===== config.mk =====
export PLATFORM = asap7
export DESIGN_NAME = fetch_sequencer
export DESIGN_NICKNAME = d
export VERILOG_FILES = /design/src/rtl/defs_pkg.sv /design/src/rtl/pc_next_calc.sv /design/src/rtl/fetch_sequencer.sv
export SDC_FILE = /design/constraint.sdc
export NUM_CORES = 1
export LEC_CHECK = 0
export ABC_CLOCK_PERIOD_IN_PS = 360
export BUFFER_PORTS_ARGS = -buffer_cell BUFx2_ASAP7_75t_R
export CORE_MARGIN = 2.5
export CORE_UTILIZATION = 35
export CORNER = TC
export CTS_BUF_LIST = BUFx4_ASAP7_75t_R
export DETAILED_ROUTE_END_ITERATION = 16
export GPL_ROUTABILITY_DRIVEN = 0
export GPL_TIMING_DRIVEN = 0
export PLACE_DENSITY = 0.79
export SLEW_MARGIN = 10
export SYNTH_ARGS = -nofsm -noshare
export SYNTH_HDL_FRONTEND = slang
export SYNTH_SLANG_ARGS = --single-unit
export TNS_END_PERCENT = 1

===== constraint.sdc =====
# times in ps, capacitances in fF
create_clock -name Clk -period 360 [get_ports Clk]
set_clock_uncertainty 10 [all_clocks]
set_input_delay 18 -clock Clk [delete_from_list [all_inputs] [get_ports Clk]]
set_output_delay 18 -clock Clk [all_outputs]
set_load 5 [all_outputs]

===== src/rtl/defs_pkg.sv =====
// Shared definitions for the 9-bit machine-code path: instruction width,
// reserved words and the fetch FSM state type.
package defs_pkg;

  localparam int kINSTR_W = 9;

  localparam logic [kINSTR_W-1:0] kNOP  = '0;
  localparam logic [kINSTR_W-1:0] kHALT = 9'h1FF;

  typedef enum logic [1:0] {
    IDLE,
    PRIME,
    RUN,
    HALT
  } fetch_state_t;

endpackage


===== src/rtl/pc_next_calc.sv =====
// Next-PC selection for the fetch sequencer: priority mux (halt, stall, jump,
// increment) with modulo-2**PC_W arithmetic, plus the ROM read address.
module pc_next_calc
  import defs_pkg::*;
#(
  parameter int PC_W  = 10,
  parameter int OFF_W = 8
) (
  input  fetch_state_t      state,
  input  logic              start,
  input  logic              ack,
  input  logic              stall,
  input  logic              jump,
  input  logic [OFF_W-1:0]  jump_off,
  input  logic [PC_W-1:0]   pc,
  output logic [PC_W-1:0]   next_pc,
  output logic [PC_W-1:0]   rom_addr
);

  logic [PC_W-1:0] off_ext;

  // The signed cast makes the size cast sign-extend; overflow wraps naturally.
  assign off_ext = PC_W'($signed(jump_off));

  // NOTE: every output gets a default before the case so no path can infer a latch.
  always_comb begin
    next_pc  = pc;
    rom_addr = '0;
    unique case (state)
      IDLE, HALT: begin
        if (start) next_pc = '0;
      end
      PRIME: next_pc = '0;
      RUN: begin
        if (ack)        next_pc = pc;
        else if (stall) next_pc = pc;
        else if (jump)  next_pc = pc + off_ext;
        else            next_pc = pc + PC_W'(1);
        rom_addr = next_pc;
      end
      default: next_pc = pc;
    endcase
  end

endmodule


===== src/rtl/fetch_sequencer.sv =====
// Instruction fetch sequencer: owns the PC, drives the sync ROM and runs the
// Start/Done handshake. Optional perf counters are built with FETCH_PERF_EN.
module fetch_sequencer
  import defs_pkg::*;
#(
  parameter int PC_W    = 10,
  parameter int INSTR_W = kINSTR_W,
  parameter int OFF_W   = 8,
  parameter int CNT_W   = 32
) (
  input  logic               Clk,
  input  logic               Reset,
  input  logic               Start,
  input  logic               Stall,
  input  logic               Jump,
  input  logic [OFF_W-1:0]   JumpOff,
  input  logic               AckIn,
  input  logic [INSTR_W-1:0] RomData,
  output logic [PC_W-1:0]    RomAddr,
  output logic [INSTR_W-1:0] Instruction,
  output logic               InstrValid,
  output logic [PC_W-1:0]    ProgCtr,
  output logic               Done,
  output logic [CNT_W-1:0]   CycleCount,
  output logic [CNT_W-1:0]   InstrCount
);

  fetch_state_t    state_q, state_d;
  logic [PC_W-1:0] pc_q, pc_d;

  pc_next_calc #(
    .PC_W  (PC_W),
    .OFF_W (OFF_W)
  ) u_pc_next_calc (
    .state    (state_q),
    .start    (Start),
    .ack      (AckIn),
    .stall    (Stall),
    .jump     (Jump),
    .jump_off (JumpOff),
    .pc       (pc_q),
    .next_pc  (pc_d),
    .rom_addr (RomAddr)
  );

  always_comb begin
    state_d = state_q;
    unique case (state_q)
      IDLE:    if (Start) state_d = PRIME;
      PRIME:   state_d = RUN;
      RUN:     if (AckIn) state_d = HALT;
      HALT:    if (Start) state_d = PRIME;
      default: state_d = IDLE;
    endcase
  end

  // NOTE: state uses non-blocking assignments so every flop samples pre-edge values.
  always_ff @(posedge Clk or posedge Reset) begin
    if (Reset) begin
      state_q <= IDLE;
      pc_q    <= '0;
    end else begin
      state_q <= state_d;
      pc_q    <= pc_d;
    end
  end

  // Outputs decode straight from state so an asynchronous reset clears them at once.
  assign InstrValid  = (state_q == RUN);
  assign Instruction = InstrValid ? RomData : kNOP;
  assign Done        = (state_q == HALT);
  assign ProgCtr     = pc_q;

`ifdef FETCH_PERF_EN
  logic [CNT_W-1:0] cycle_q, cycle_d;
  logic [CNT_W-1:0] instr_q, instr_d;

  always_comb begin
    cycle_d = cycle_q;
    instr_d = instr_q;
    if (state_q == PRIME) begin
      cycle_d = '0;
      instr_d = '0;
    end else if (state_q == RUN) begin
      if (cycle_q != '1) cycle_d = cycle_q + CNT_W'(1);
      if ((!Stall || AckIn) && instr_q != '1) instr_d = instr_q + CNT_W'(1);
    end
  end

  always_ff @(posedge Clk or posedge Reset) begin
    if (Reset) begin
      cycle_q <= '0;
      instr_q <= '0;
    end else begin
      cycle_q <= cycle_d;
      instr_q <= instr_d;
    end
  end

  assign CycleCount = cycle_q;
  assign InstrCount = instr_q;
`else
  assign CycleCount = '0;
  assign InstrCount = '0;
`endif

endmodule

==> flow_metrics.env, run 1 <==
export IMPL_grt_pass1_vias=2300
export IMPL_grt_usage=0.05120
export IMPL_worstRegToRegCells=9
export IMPL_p_sw_uw=173.0
export IMPL_antennaDiodeCount=0
export IMPL_period_minus_slack_ps=418.4
export IMPL_pwr_share_seq=0.159
export IMPL_p_comb_frac=0.754
export IMPL_synth_seq_cells=12
export IMPL_core_um2=72.32
export IMPL_io_pins=118
export IMPL_htreeDepth=1
export IMPL_die_x_um=13.71
export IMPL_route_detailed_wl_per_inst_um=1.827
export IMPL_timing_rr_start="ProgCtr[0]"
export IMPL_path_cells="AO21x1 > FAx1 > OA211x2 > AO21x1 > AO22x2 > AO21x1 > OA211x2 > OR4x2 > BUFx6f"
export IMPL_path_common_cell="AO21x1"
export IMPL_wl_m4_um=167
export IMPL_violations="setup timing"
export IMPL_post_synth_cell_area_avg_um2=0.1041
export IMPL_insertion_delay_ps=48
export IMPL_grt_pass1_wl_um=1240
export IMPL_placed_cells=443
export IMPL_drt_m2_wl_um=227
export IMPL_dieArea_um2=187.9
export IMPL_port_buffers=52
export IMPL_timing_rr_end="ProgCtr[8]"
export IMPL_area_growth_pct=38.90
export IMPL_wl_um=826
export IMPL_antenna_left=0
export IMPL_worstPathMaxFanout=4
export IMPL_fp_dieH_um=13.71
export IMPL_final_setup_viol_count=8
export IMPL_required_ps=332
export IMPL_cts_tree="done"
export IMPL_avgViaCountPerCell=5.522
export IMPL_grt_overflow=0
export IMPL_internal_power_uw=151.7
export IMPL_slew_headroom=0.6622
export IMPL_yosysMostFrequentCell="BUFx2"
export IMPL_numCtsBuffers=3
export IMPL_grt_use_m3=0.09509
export IMPL_synth_area_top_cells="BUFx2 20%, DFFASRHQNx1 17%, AND3x1 6.3%"
export IMPL_clk_path_buf_depth=2
export IMPL_drive_gt1_frac=0.4897
export IMPL_netlist_top_cells_count="73 x BUFx2, 20 x INVx1, 19 x AND3x1, 15 x NAND2x1, 14 x AO21x1"
export IMPL_cp_endpoint="RomAddr[8]"
export IMPL_critical_path_top_delay_family="compound AO/OA/AOI/OAI gates"
export IMPL_cts_root_buf="BUFx4"
export IMPL_vdd_ir_drop_max_mv=2.080
export IMPL_status="finished with violations"
export IMPL_post_route_drc_count=0
export IMPL_period_share=1.162
export IMPL_cellLeakagePower_nw=35.59
export IMPL_synth_distinct_cells=38
export IMPL_finalWorstSetupSlack_ps=-58.44
export IMPL_num_rows=31
export IMPL_ys_async_sr_fraction=1.000
export IMPL_hp_class="input port to flop"
export IMPL_reg2reg_slack_ps=-0.6
export IMPL_setup_worst_path_start="ProgCtr[0]"
export IMPL_yosys_area_top_type="BUFx2"
export IMPL_cap_viol_max_count=0
export IMPL_power_density_mw_per_mm2=8813
export IMPL_wl_m3_um=354
export IMPL_crit_path_end_kind="output port"
export IMPL_cts_sinks=12
export IMPL_clock_fmax_mhz=2390
export IMPL_grt_busiest_layer="M3"
export IMPL_yosysWarnings=1
export IMPL_drv_slew=0
export IMPL_swShare=0.5327
export IMPL_start_util=0.3669
export IMPL_rsz0062_at_grt="true"
export IMPL_finalHoldViolations=0
export IMPL_drt_iter0_drc=17
export IMPL_slowest_delay_ps=59
export IMPL_clockPowerShare=0.087
export IMPL_tightest_slew_ps=108.1
export IMPL_grt_max_degree=13
export IMPL_crit_buf_inv=1
export IMPL_nNetsFinal=416
export IMPL_mappedNetlistArea_um2=26.54
export IMPL_utilization=0.5097
export IMPL_yosysSeqAreaShare=0.1714
export IMPL_use_m2=0.07571
export IMPL_use_m4=0.05156
export IMPL_nFillCells=419
export IMPL_cp_num_cells=9
export IMPL_syn_inst=255
export IMPL_vias=2496
export IMPL_crit_type="flop to output port"
export IMPL_worstSetupStartpointType="flop"
export IMPL_dpl_hpwl_um=725.8
export IMPL_synth_top_area_share=0.2005
export IMPL_synth_ff_type="DFFASRHQNx1"
export IMPL_fin_cells=452
export IMPL_dr_pass1_iters=4
export IMPL_clk_pin_slew_worst_paths_ps=17
export IMPL_arrival_ps=390
export IMPL_cpMaxStageDelayCell="DFFASRHQNx1"
[layout make-up]
cell class,instances,area (um^2),share of cell area
plain buffers,77,6.065,0.1646
inverters,24,1.210,0.03283
well taps,62,1.808,0.04905
multi-input cells,140,15.00,0.4070
tie cells,76,3.324,0.09019
clock buffers,3,0.3062,0.008307
flip-flops and latches,12,4.549,0.1234
repair buffers,58,4.593,0.1246
[sequential cells by signal (all words and copies together) (netlist names)]
name     flops
ProgCtr     10
state_q      2
[per-layer routing]
layer  part of all wire  up-vias
M1                    -      989
M2                 0.27     1214
M3                 0.43      226
M4                 0.20       65
M5                0.093        2
M6                    0        0
M7                    0        -
[power by group through the flow]
stage	clock [mW]	sequential, mW	combinational (mW)
after floorplan	0	0.0517	0.190
after global placement	0	0.0524	0.235
after detailed placement	0	0.0529	0.236
after CTS	0.0286	0.0517	0.243
after global routing	0.0302	0.0524	0.256
final	0.0282	0.0517	0.245
[metrics by stage]
| step | setup WS, ps | total power, mW | instance area (um^2) | hold WS (ps) | setup TNS, ps |
|---|---|---|---|---|---|
| final | -58.44 | 0.3248 | 36.86 | 5.934 | -269.6 |
| after global placement | -55.04 | 0.2869 | 35.71 | 37.12 | -216.1 |
| after detailed placement | -55.38 | 0.2892 | 35.71 | 36.38 | -223.4 |
| after global routing | -70.59 | 0.3385 | 36.86 | 6.091 | -358.1 |
| after CTS | -59.75 | 0.3236 | 36.81 | 5.764 | -272.0 |
| after floorplan | -9.363 | 0.2417 | 30.11 | 11.60 | -9.363 |
[logic make-up after synthesis]
logic type | share of synthesized area
XOR/XNOR | 0.05440
other | 0.003297
adder cells (fa/ha/maj) | 0.01758
AND/OR/NAND/NOR | 0.2758
flip-flops | 0.1714
buffers and inverters | 0.2599
AO/OA/AOI/OAI | 0.2176
[what timing repair did]
action | CTS | global route
setup buffers | 3 | 0
gates cloned | 0 | 0
hold endpoints to repair | 13 | 0
hold buffers | 3 | 0
endpoints found under the setup margin | 9 | 10
pin swaps | 9 | 1
gates resized for setup | 13 | 2
[worst register-to-register path, stage by stage (launching register included)]
cell	delay, ps
DFFASRHQNx1	59
AO21x1	23
FAx1	29
OA211x2	42
AO21x1	22
AO22x2	33
AO21x1	28
OA211x2	36
OR4x2	47
AO21x2	27
[placed cells by master, fill, tap and decap left out, types with 4 or more instances in the layout]
cell type,instances
BUFx3,10
AND4x1,5
BUFx2,119
BUFx6f,4
INVx2,4
XNOR2x2,6
INVx1,19
OR4x1,4
AND2x2,13
AO32x1,4
TIEHIx1,12
AO21x1,14
OAI21x1,5
TIELOx1,64
OR3x1,5
OA211x2,9
NAND2x1,15
NOR2x1,5
OA21x2,8
AND3x1,19
DFFASRHQNx1,12
[worst min-delay path by stage]
stage | end | startpoint | cells after the start
floorplan | ProgCtr[0] | Reset | 1
global placement | ProgCtr[9] | Reset | 2
detailed placement | state_q[0] | Reset | 2
CTS | state_q[1] | Start | 4
global route | state_q[1] | Start | 4
finish | state_q[1] | Start | 4
No activity file was read; power rests on OpenSTA's default activity.
==> run 2: changes to the inputs <==
--- a/config.mk
+++ b/config.mk
@@ -14,6 +14,7 @@
 export DETAILED_ROUTE_END_ITERATION = 16
 export GPL_ROUTABILITY_DRIVEN = 0
 export GPL_TIMING_DRIVEN = 0
+export MAX_ROUTING_LAYER = M5
 export PLACE_DENSITY = 0.79
 export SLEW_MARGIN = 10
 export SYNTH_ARGS = -nofsm -noshare
==> constraint.sdc (replaced) <==
# times in ps, capacitances in fF
create_clock -name Clk -period 360 [get_ports Clk]
set_clock_uncertainty 10 [all_clocks]
set_input_delay 36 -clock Clk [delete_from_list [all_inputs] [get_ports Clk]]
set_output_delay 36 -clock Clk [all_outputs]
set_load 5 [all_outputs]
==> flow_metrics.env, run 2 (synthesis results as in run 1) <==
export IMPL_vias=2427
export IMPL_critical_path_top_delay_family="compound AO/OA/AOI/OAI gates"
export IMPL_internal_power_uw=153.5
export IMPL_arrival_ps=391
export IMPL_path_cells="AO21x1 > FAx1 > OA211x2 > AO21x1 > AO22x2 > AO21x1 > OA211x2 > OR4x2 > BUFx6f"
export IMPL_start_util=0.3669
export IMPL_dr_pass1_iters=3
export IMPL_crit_type="flop to output port"
export IMPL_power_density_mw_per_mm2=8909
export IMPL_required_ps=314
export IMPL_timing_rr_start="ProgCtr[0]"
export IMPL_rsz0062_at_grt="true"
export IMPL_fp_dieH_um=13.71
export IMPL_dpl_cell_area_um2=35.71
export IMPL_finalWorstSetupSlack_ps=-76.90
export IMPL_holdWs_ps=0.1699
export IMPL_vdd_ir_drop_max_mv=2.076
export IMPL_antennaDiodeCount=0
export IMPL_swShare=0.5314
export IMPL_placed_cells=443
export IMPL_post_route_drc_count=0
export IMPL_pre_cts_ws_ps=-91.49
export IMPL_port_buffers=52
export IMPL_clock_fmax_mhz=2289
export IMPL_drt_iter0_drc=15
export IMPL_cts_root_buf="BUFx4"
export IMPL_fin_cells=449
export IMPL_grt_overflow=0
export IMPL_cpMaxStageDelayCell="DFFASRHQNx1"
export IMPL_nNetsFinal=413
export IMPL_io_pins=118
export IMPL_cts_tree="done"
export IMPL_hp_class="input port to async pin"
export IMPL_core_um2=72.32
export IMPL_status="finished with violations"
export IMPL_p_comb_frac=0.755
export IMPL_cap_viol_max_count=0
export IMPL_ctsHoldBuffers=0
export IMPL_wl_um=824
export IMPL_period_share=1.214
export IMPL_violations="setup timing"
export IMPL_tightest_slew_ps=109.4
export IMPL_period_minus_slack_ps=436.9
export IMPL_setup_worst_path_start="ProgCtr[0]"
export IMPL_worstSetupStartpointType="flop"
export IMPL_crit_buf_inv=1
export IMPL_die_x_um=13.71
export IMPL_insertion_delay_ps=49
export IMPL_grt_pass1_wl_um=1240
export IMPL_stdcell_area_um2=36.79
export IMPL_antenna_left=0
export IMPL_fin_setup_tns_ps=-399.6
export IMPL_slowest_delay_ps=60
export IMPL_numCtsBuffers=3
export IMPL_drive_gt1_frac=0.4884
export IMPL_dpl_hpwl_um=725.8
export IMPL_cts_sinks=12
export IMPL_grt_max_degree=13
export IMPL_path_common_cell="AO21x1"
export IMPL_cellLeakagePower_nw=35.67
export IMPL_htreeDepth=1
export IMPL_final_cell_mix="114 x BUFx2, 64 x TIELOx1, 19 x INVx1, 19 x AND3x1"
export IMPL_finalHoldViolations=0
export IMPL_grt_pass1_vias=2266
export IMPL_largest_reg_flops=10
export IMPL_multiInputGateArea_um2=15.06
export IMPL_crit_path_end_kind="output port"
export IMPL_worstPathMaxFanout=4
export IMPL_area_growth_pct=38.62
export IMPL_nFillCells=416
export IMPL_clockPowerShare=0.087
export IMPL_pwr_share_seq=0.158
export IMPL_clk_path_buf_depth=2
export IMPL_grt_usage=0.06649
export IMPL_avgViaCountPerCell=5.405
export IMPL_clk_pin_slew_worst_paths_ps=17
export IMPL_p_sw_uw=174.1
export IMPL_final_common_cell="BUFx2"
export IMPL_slew_headroom=0.6582
export IMPL_final_setup_viol_count=8
export IMPL_route_detailed_wl_per_inst_um=1.835
export IMPL_num_rows=31
export IMPL_regArea_um2=4.549
export IMPL_drv_slew=0
export IMPL_dieArea_um2=187.9
[run 2: changes by cell type in the layout (fill, tap and decap cells not counted), sizes merged]
cell / delta
BUF: -3
[run 2: per-stage QoR]
stage | utilization | power [mW]
6_report | 0.5087 | 0.3277
5_1_grt | 0.5087 | 0.3417
4_1_cts | 0.5065 | 0.3238
3_5_place_dp | 0.4938 | 0.2892
3_3_place_gp | 0.4938 | 0.2869
2_1_floorplan | - | 0.2417
[run 2: per-layer routing]
layer	up-vias	routed length (um)	track usage
M1	983	-	-
M2	1191	232	0.07930
M3	194	373	0.09978
M4	59	155	0.04784
M5	0	62	0.02583
M6	0	0	-
M7	-	0	-
[run 2: path summary, 6_finish.rpt]
check	end	slack [ps]	cells past startpoint
max in group asynchronous	ProgCtr[4]	318	2
setup reg to reg	ProgCtr[8]	-1	9
min in group Clk	state_q[1]	8	3
setup / recovery	RomAddr[8]	-77	9
hold / removal	state_q[0]	0.2	2
hold reg to reg	ProgCtr[9]	71	2
[run 2: worst reg2reg max path, stage delays in order, from the launching register on]
cell	delay (ps)
DFFASRHQNx1	60
AO21x1	23
FAx1	29
OA211x2	42
AO21x1	22
AO22x2	33
AO21x1	27
OA211x2	36
OR4x2	47
AO21x2	27
[run 2: final cells by class]
| type | count | share of cell area |
|---|---|---|
| Multi-Input combinational cell | 140 | 0.4094 |
| Sequential cell | 12 | 0.1237 |
| Buffer | 77 | 0.1665 |
| Tie cell | 76 | 0.09037 |
| Tap cell | 62 | 0.04915 |
| Timing Repair Buffer | 55 | 0.1197 |
| Inverter | 24 | 0.03290 |
| Clock buffer | 3 | 0.008323 |
[run 2: repair_timing]
item                                   in CTS  in global routing
setup endpoints to repair                   9                 11
pin swaps                                   9                  1
setup buffers                               3                  0
endpoints found under the hold margin       0                  0
gates resized for setup                    15                  4
[run 2: power by group through the flow]
stage | combinational [mW] | sequential [mW] | clock, mW
CTS | 0.243 | 0.0517 | 0.0286
global placement | 0.235 | 0.0524 | 0
floorplan | 0.190 | 0.0517 | 0
detailed placement | 0.236 | 0.0529 | 0
finish | 0.247 | 0.0517 | 0.0285
global route | 0.259 | 0.0524 | 0.0302
==> run 3: changes to the inputs <==
==> constraint.sdc (replaced) <==
# times in ps, capacitances in fF
create_clock -name Clk -period 360 [get_ports Clk]
set_clock_uncertainty 10 [all_clocks]
set_input_delay 72 -clock Clk [delete_from_list [all_inputs] [get_ports Clk]]
set_output_delay 72 -clock Clk [all_outputs]
set_load 5 [all_outputs]
==> flow_metrics.env, run 3 (synthesis results as in run 1) <==
export IMPL_cts_sinks=12
export IMPL_violations="setup timing"
export IMPL_core_um2=72.32
export IMPL_grt_overflow=0
export IMPL_clock_fmax_mhz=2074
export IMPL_htreeDepth=1
export IMPL_grt_pass1_vias=2271
export IMPL_cts_root_buf="BUFx4"
export IMPL_required_ps=278
export IMPL_slowest_delay_ps=48
export IMPL_cp_num_cells=12
export IMPL_status="finished with violations"
export IMPL_period_minus_slack_ps=482.1
export IMPL_numCtsBuffers=3
export IMPL_ctsHoldBuffers=0
export IMPL_critical_path_top_delay_family="compound AO/OA/AOI/OAI gates"
export IMPL_cap_viol_max_count=0
export IMPL_dpl_cell_area_um2=35.71
export IMPL_dr_pass1_iters=4
export IMPL_rsz0062_at_grt="true"
export IMPL_insertion_delay_ps=48
export IMPL_grt_pass1_wl_um=1246
export IMPL_vias=2479
export IMPL_wl_um=835
export IMPL_nFillCells=411
export IMPL_final_setup_viol_count=11
export IMPL_antennaDiodeCount=0
export IMPL_largest_reg_flops=10
export IMPL_port_buffers=52
export IMPL_post_route_drc_count=0
export IMPL_multiInputGateArea_um2=15.06
export IMPL_nNetsFinal=419
export IMPL_drv_slew=0
export IMPL_utilization=0.5210
export IMPL_final_common_cell="BUFx2"
export IMPL_stdcell_area_um2=37.67
export IMPL_num_rows=31
export IMPL_antenna_left=0
export IMPL_timing_rr_start="ProgCtr[0]"
export IMPL_worstPathMaxFanout=4
export IMPL_grt_max_degree=13
export IMPL_finalWorstSetupSlack_ps=-122.1
export IMPL_hp_class="input port to async pin"
export IMPL_reg2reg_slack_ps=-7
export IMPL_cts_tree="done"
export IMPL_regArea_um2=4.549
export IMPL_clk_pin_slew_worst_paths_ps=17
export IMPL_arrival_ps=400
export IMPL_avgViaCountPerCell=5.448
export IMPL_path_cells="BUFx12f > BUFx12f > BUFx12f > AO21x1 > FAx1 > OA211x2 > AO21x1 > AO22x2 > AO21x1 > OA211x2 > OR4x2 > BUFx6f"
export IMPL_io_pins=118
export IMPL_die_x_um=13.71
export IMPL_crit_path_end_kind="output port"
export IMPL_crit_buf_inv=4
export IMPL_timing_rr_end="ProgCtr[8]"
export IMPL_crit_type="input port to output port"
export IMPL_worstRegToRegCells=10
export IMPL_final_cell_mix="112 x BUFx2, 64 x TIELOx1, 19 x AND3x1, 18 x INVx1, 17 x BUFx3"
export IMPL_finalHoldViolations=0
export IMPL_setup_worst_path_start="Jump"
export IMPL_tightest_slew_ps=109.8
export IMPL_area_growth_pct=41.98
export IMPL_drive_gt1_frac=0.4987
export IMPL_dpl_hpwl_um=725.8
export IMPL_cellLeakagePower_nw=37.21
export IMPL_vdd_ir_drop_max_mv=2.076
export IMPL_slew_headroom=0.6568
export IMPL_worstSetupStartpointType="input port"
export IMPL_power_density_mw_per_mm2=8859
export IMPL_fp_dieH_um=13.71
export IMPL_clk_path_buf_depth=2
export IMPL_route_detailed_wl_per_inst_um=1.835
export IMPL_drt_iter0_drc=25
export IMPL_period_share=1.339
export IMPL_dieArea_um2=187.9
export IMPL_grt_usage=0.06682
export IMPL_start_util=0.3669
export IMPL_cpMaxStageDelayCell="OR4x2"
[run 3: stage by stage]
stage | worst slack (ps) | hold WS (ps) | power [mW] | instances | TNS (ps)
6_report | -122.1 | 36.37 | 0.3338 | 455 | -776.5
5_1_grt | -128.9 | 37.57 | 0.3479 | 455 | -864.2
4_1_cts | -121.5 | 36.16 | 0.3297 | 451 | -726.7
3_5_place_dp | -163.5 | 68.88 | 0.2892 | 443 | -1056
3_3_place_gp | -163.1 | 67.33 | 0.2869 | 443 | -1045
2_1_floorplan | -93.37 | 63.95 | 0.2417 | 329 | -484.8
[run 3: worst max-delay path by stage]
stage / endpoint / slack (ps)
2_1_floorplan: RomAddr[8] / -93
3_3_place_gp: RomAddr[8] / -163
3_5_place_dp: RomAddr[8] / -163
4_1_cts: RomAddr[8] / -122
5_1_grt: RomAddr[8] / -129
6_report: RomAddr[8] / -122
[run 3: cell type report]
cell class	count	share of cell area
Buffer	77	0.1645
Sequential cell	12	0.1207
Multi-Input combinational cell	140	0.3998
Timing Repair Buffer	61	0.1382
Clock buffer	3	0.008127
Tap cell	62	0.04799
Inverter	24	0.03251
Tie cell	76	0.08824
[run 3: metal layers]
layer,routed length [um],track usage,up-vias
M7,0,-,-
M6,0,-,0
M5,61,0.02541,0
M4,153,0.04784,59
M3,382,0.1006,199
M2,238,0.08002,1226
M1,-,-,995
[run 3: report_power, final]
part / switching [mW] / internal [mW] / total, mW
combinational: 0.152 / 0.101 / 0.253
sequential: 0.0101 / 0.0423 / 0.0524
clock: 0.0133 / 0.0150 / 0.0284
total: 0.176 / 0.158 / 0.334
[run 3: timing repair]
| action | CTS | global route |
|---|---|---|
| setup buffers | 5 | 4 |
| pin swaps | 14 | 7 |
| endpoints found under the setup margin | 13 | 11 |
| gates resized for setup | 26 | 2 |
